==> src/rtl/ffs_frame_buffer.sv <==
// First-word-fall-through AXI-Stream frame buffer with live occupancy (FFSTail) for the TX gate.
// Define FFS_FRAME_COUNT_EN for store-and-forward egress gated on complete stored frames.
module ffs_frame_buffer #(
   parameter int unsigned MAX_INTERNAL_SPACE = 64,
   parameter int unsigned DATA_WIDTH         = 32
) (
   input  logic                                  ACLK,
   input  logic                                  ARESETN,
   input  logic [DATA_WIDTH-1:0]                 S_AXIS_tdata,
   input  logic                                  S_AXIS_tlast,
   input  logic                                  S_AXIS_tvalid,
   output logic                                  S_AXIS_tready,
   output logic [DATA_WIDTH-1:0]                 M_AXIS_tdata,
   output logic                                  M_AXIS_tlast,
   output logic                                  M_AXIS_tvalid,
   input  logic                                  M_AXIS_tready,
   output logic [$clog2(MAX_INTERNAL_SPACE):0]   FFSTail,
   output logic [$clog2(MAX_INTERNAL_SPACE):0]   FrameCount
);

   localparam int unsigned AW = $clog2(MAX_INTERNAL_SPACE);
   localparam int unsigned CW = AW + 1;
   localparam int unsigned EW = DATA_WIDTH + 1;

   logic [EW-1:0] mem [MAX_INTERNAL_SPACE];
   logic [AW-1:0] wp;
   logic [AW-1:0] rp;
   logic [CW-1:0] count;
   logic [CW-1:0] count_next;
   logic          tready_q;
   logic          push;
   logic          pop;
   logic [EW-1:0] head;

   assign push = S_AXIS_tvalid & tready_q;
   assign pop  = M_AXIS_tvalid & M_AXIS_tready;

   // Occupancy update: simultaneous push and pop cancel out.
   always_comb begin
      count_next = count;
      unique case ({push, pop})
         2'b10:   count_next = count + CW'(1);
         2'b01:   count_next = count - CW'(1);
         default: count_next = count;
      endcase
   end

   // Pointers, occupancy and ingress ready; ready looks at next occupancy so full costs no bubble.
   always_ff @(posedge ACLK) begin
      if (!ARESETN) begin
         wp       <= '0;
         rp       <= '0;
         count    <= '0;
         tready_q <= 1'b0;
      end else begin
         if (push) wp <= wp + AW'(1);
         if (pop)  rp <= rp + AW'(1);
         count    <= count_next;
         tready_q <= (count_next < CW'(MAX_INTERNAL_SPACE));
      end
   end

   // Storage is deliberately left out of reset; stale entries are unreachable once pointers clear.
   always_ff @(posedge ACLK) begin
      if (push) mem[wp] <= {S_AXIS_tlast, S_AXIS_tdata};
   end

   assign head          = mem[rp];
   assign M_AXIS_tdata  = head[DATA_WIDTH-1:0];
   assign M_AXIS_tlast  = head[DATA_WIDTH];
   assign S_AXIS_tready = tready_q;
   assign FFSTail       = count;

`ifdef FFS_FRAME_COUNT_EN
   logic [CW-1:0] frames;
   logic [CW-1:0] frames_next;
   logic          frame_in;
   logic          frame_out;

   assign frame_in  = push & S_AXIS_tlast;
   assign frame_out = pop & M_AXIS_tlast;

   always_comb begin
      frames_next = frames;
      unique case ({frame_in, frame_out})
         2'b10:   frames_next = frames + CW'(1);
         2'b01:   frames_next = frames - CW'(1);
         default: frames_next = frames;
      endcase
   end

   always_ff @(posedge ACLK) begin
      if (!ARESETN) frames <= '0;
      else          frames <= frames_next;
   end

   // Egress held until at least one whole frame is buffered.
   assign M_AXIS_tvalid = (frames != '0);
   assign FrameCount    = frames;
`else
   assign M_AXIS_tvalid = (count != '0);
   assign FrameCount    = '0;
`endif

endmodule

==> config.mk <==
export PLATFORM = ihp-sg13g2
export DESIGN_NAME = ffs_frame_buffer
export DESIGN_NICKNAME = d
export VERILOG_FILES = /design/src/rtl/ffs_frame_buffer.sv
export SDC_FILE = /design/constraint.sdc
export NUM_CORES = 2
export LEC_CHECK = 0
export ABC_AREA = 1
export BUFFER_PORTS_ARGS = -buffer_cell sg13g2_buf_2
export CORE_MARGIN = 25
export CORE_UTILIZATION = 50
export CTS_CLUSTER_DIAMETER = 120
export DETAILED_ROUTE_END_ITERATION = 16
export PLACE_DENSITY = 0.68
export SLEW_MARGIN = 20
export SYNTH_ARGS = -nofsm -noshare
export SYNTH_HDL_FRONTEND = slang
export SYNTH_SLANG_ARGS = --single-unit
export TNS_END_PERCENT = 50
==> constraint.sdc <==
create_clock -name ACLK -period 1.8 [get_ports ACLK]
set_input_delay 0.36 -clock ACLK [delete_from_list [all_inputs] [get_ports ACLK]]
set_output_delay 0.36 -clock ACLK [all_outputs]
set_load 0.005 [all_outputs]
==> flow_summary_export.csv <==
group,metric,value,unit
sta,relSlewSlack,77.8,%
flow_run,max_cap_violations,0,
route,dr_total_vias,94700,
clocking,cts_made_buffers,349,
cells_and_area,nFillCells,17700,
route,finalWirelength,497,mm
run_status,status,"complete, but fails checks",
sta,rsz0062_at_grt,"yes",
synth,synth_cell_types,33,
critical_path,r2r_cells,10,
pwr,power_density,537,mW/mm²
run_status,violations,"max-fanout violations, negative setup slack",
cells_and_area,area_growth,29.7,%
grt,track_usage,14.1,%
route,routed_via_density,6.24,
synth,syn_area_per_cell,16.4,µm²
route,drt-initial-drc-count,7035,
sta,finalSetupTns,-22.13,ns
placement,gp_congestion,0.511,
cells_and_area,regArea,0.105,mm²
sta,drv_fanout,2,
floorplanning,die_w,661,µm
route,drc,0,
placement,hpwlAfterDp,375,mm
synth,seq_area_frac_synth,56.1,%
critical_path,cp_max_fo,7,
critical_path,end_kind,"output port",
pwr,p_leak,9880,nW
sta,setup_viol,33,
critical_path,worstPathArrival,2.19,ns
sta,worst_clock_skew,0.0182,ns
clocking,cts-htree-levels,6,
cells_and_area,multi_input_area,0.0683,mm²
floorplanning,die_y,661,µm
min_path,hp-start,"S_AXIS_tdata[23]",
grt,grt_pass1_vias,92000,
grt,grt_pass1_wl,719,mm
sta,slew_viol_final,0,
sta,finalWorstSetupSlack,-0.752,ns
sta,finalHoldViolCount,0,
floorplanning,rows,161,
critical_path,required,1.44,ns
pwr,p_total,0.130,W
floorplanning,die_area,0.437,mm²
floorplanning,core,0.372,mm²
floorplanning,n_tap_cell,0,
floorplanning,start_util,50.2,%
placement,place_worst_setup_slack,-0.838,ns
clocking,clockRootBuffer,"buf_16",
placement,postPlaceCellArea,0.220,mm²
sta,whs,0.164,ns
clocking,clock_tree.buffer_depth,4,
grt,grt_max_degree,17,
cells_and_area,final_area,0.242,mm²
synth,syn_area,0.187,mm²
route,drtPass1Iterations,6,
cells_and_area,layout-drive-gt1-share,14.4,%
min_path,whs_endpoint,"mem[2][23]",
clocking,clock_sink_count,2138,
sta,fmax,392,MHz
cells_and_area,nets,15200,
route,post_drt_wl_per_cell,32.7,µm
clocking,clk_latency,0.47,ns
grt,grt_antenna_before_repair,2,
critical_path,worstReg2RegStart,"S_AXIS_tready",
sta,worst_slew_pin_slew,0.557,ns
critical_path,ff2ff_setup_slack,0.09,ns
min_path,hold_path_class,"in2reg",
synth,netlist_instances,11400,
critical_path,start_kind,"register",
pwr,ir_drop,0.0291,V
floorplanning,io_pins,86,
synth,synth-main-ff-cell,"dfrbpq_1",
grt,overflow,0,
clocking,cts_tree,"done",
route,ant_nets,0,
sta,fin_crit,2.55,ns
clocking,clk_pin_slew,0.02,ns
synth,yosysWarnings,1,
critical_path,critPathKind,"reg2out",
critical_path,r2r_end,"mem[10][11]",
min_path,hold_depth,3,
placement,port_buffers,78,
synth,yosys_register_bits,2138,
sta,period_share,142,%
==> area by class of cell <==
class / instances / area share, %
Clock buffer: 385 / 7.21
Multi-Input combinational cell: 7697 / 28.2
Antenna cell: 3 / 0.00674
Inverter: 313 / 0.716
Sequential cell: 2138 / 43.3
Tie cell: 2145 / 6.43
Timing Repair Buffer: 2488 / 14.2
Clock inverter: 2 / 0.00749
==> stage by stage <==
step	utilization (%)	cells
3_3_place_gp	59.1	14700
3_5_place_dp	59.2	14700
4_1_cts	64.7	15200
5_1_grt	65.2	15200
6_report	65.2	15200
2_1_floorplan	-	13500
==> layout by cell type (no fill, tap or decap), types with 205 or more instances in the layout <==
cell / n
nand2_1: 2828
o21ai_1: 2504
tiehi: 2138
dfrbpq_1: 2136
a21oi_1: 937
buf_1: 935
buf_2: 583
buf_16: 518
buf_8: 448
buf_4: 389
inv_1: 302
a221oi_1: 249
nand3_1: 206
nand2b_1: 205
==> per-layer routing <==
metal	global-route usage, %	wire length [µm]	vias up
Metal5	0.0608	1150	-
Metal4	1.34	35700	71
Metal3	23.1	222000	4210
Metal2	33.1	238000	44700
Metal1	-	-	45700
==> logic make-up (layout without fill, tap and decap cells) <==
| kind of cell | count (synthesis) | count (layout) | share of synthesized area (%) |
|---|---|---|---|
| multiplexers | 78 | 78 | 0.758 |
| AND/OR/NAND/NOR | 3683 | 3683 | 15.1 |
| XOR/XNOR | 9 | 9 | 0.0700 |
| other | 2 | 2148 | 0.00778 |
| buffers and inverters | 1556 | 3188 | 7.92 |
| flip-flops | 2138 | 2138 | 56.1 |
| AO/OA/AOI/OAI | 3927 | 3927 | 20.0 |
==> power by group <==
part | total (W) | switching [W] | internal [W]
sequential | 0.0666 | 0.000489 | 0.0661
clock | 0.0467 | 0.0155 | 0.0311
combinational | 0.0169 | 0.00980 | 0.00706
==> Yosys cell counts (2+ instances only) <==
| master | count | share of area, % |
|---|---|---|
| or3_1 | 3 | 0.020 |
| nor3_1 | 208 | 1.0 |
| nor2b_2 | 4 | 0.027 |
| nand3b_1 | 8 | 0.054 |
| a221oi_1 | 249 | 1.9 |
| a22oi_1 | 84 | 0.49 |
| buf_1 | 401 | 1.6 |
| nand3_1 | 206 | 1.0 |
| inv_1 | 303 | 0.88 |
| dfrbpq_1 | 2138 | 56 |
| buf_2 | 418 | 2.0 |
| xor2_1 | 2 | 0.016 |
| nand2_1 | 2859 | 11 |
| buf_4 | 403 | 3.1 |
| nor2_2 | 7 | 0.041 |
| nor2_1 | 103 | 0.40 |
| inv_2 | 10 | 0.039 |
| nand2b_1 | 206 | 1.0 |
| xnor2_1 | 7 | 0.054 |
| mux2_1 | 78 | 0.76 |
| and2_1 | 8 | 0.039 |
| and3_1 | 9 | 0.061 |
| nand2_2 | 9 | 0.052 |
| nor2b_1 | 51 | 0.25 |
| buf_8 | 20 | 0.25 |
| a21oi_1 | 1015 | 4.9 |
| o21ai_1 | 2504 | 12 |
| a21o_1 | 75 | 0.51 |
==> worst max-delay path by stage <==
| stage | from | to | depth (start not counted) |
|---|---|---|---|
| after floorplan | register | M_AXIS_tdata[19] | 11 |
| after global placement | register | M_AXIS_tdata[27] | 15 |
| after detailed placement | register | M_AXIS_tdata[6] | 17 |
| after CTS | register | M_AXIS_tdata[9] | 12 |
| after global routing | register | M_AXIS_tdata[9] | 12 |
| final | register | M_AXIS_tdata[15] | 13 |
==> registers in the layout, summed over array words and instances (netlist names), named ones only <==
register and count:
mem 2112, S_AXIS_tready 1, FFSTail 7, wp 6, rp 6
==> critical path, stage by stage (launching register included) <==
cell and delay (ns):
dfrbpq_2 0.25, buf_1 0.12, buf_8 0.09, buf_4 0.12, buf_4 0.12, mux2_1 0.17
a22oi_1 0.17, nand2_1 0.09, nand3_1 0.05, a21oi_1 0.07, o21ai_1 0.19, buf_2 0.14
nand2_2 0.07, buf_2 0.09
==> timing repair <==
action,CTS,global route
pin swaps,153,171
endpoints found under the setup margin,47,154
resized for setup,340,256
setup buffers,46,27
hold buffers,0,0
Note: power is estimated with default switching activity, not from simulation.
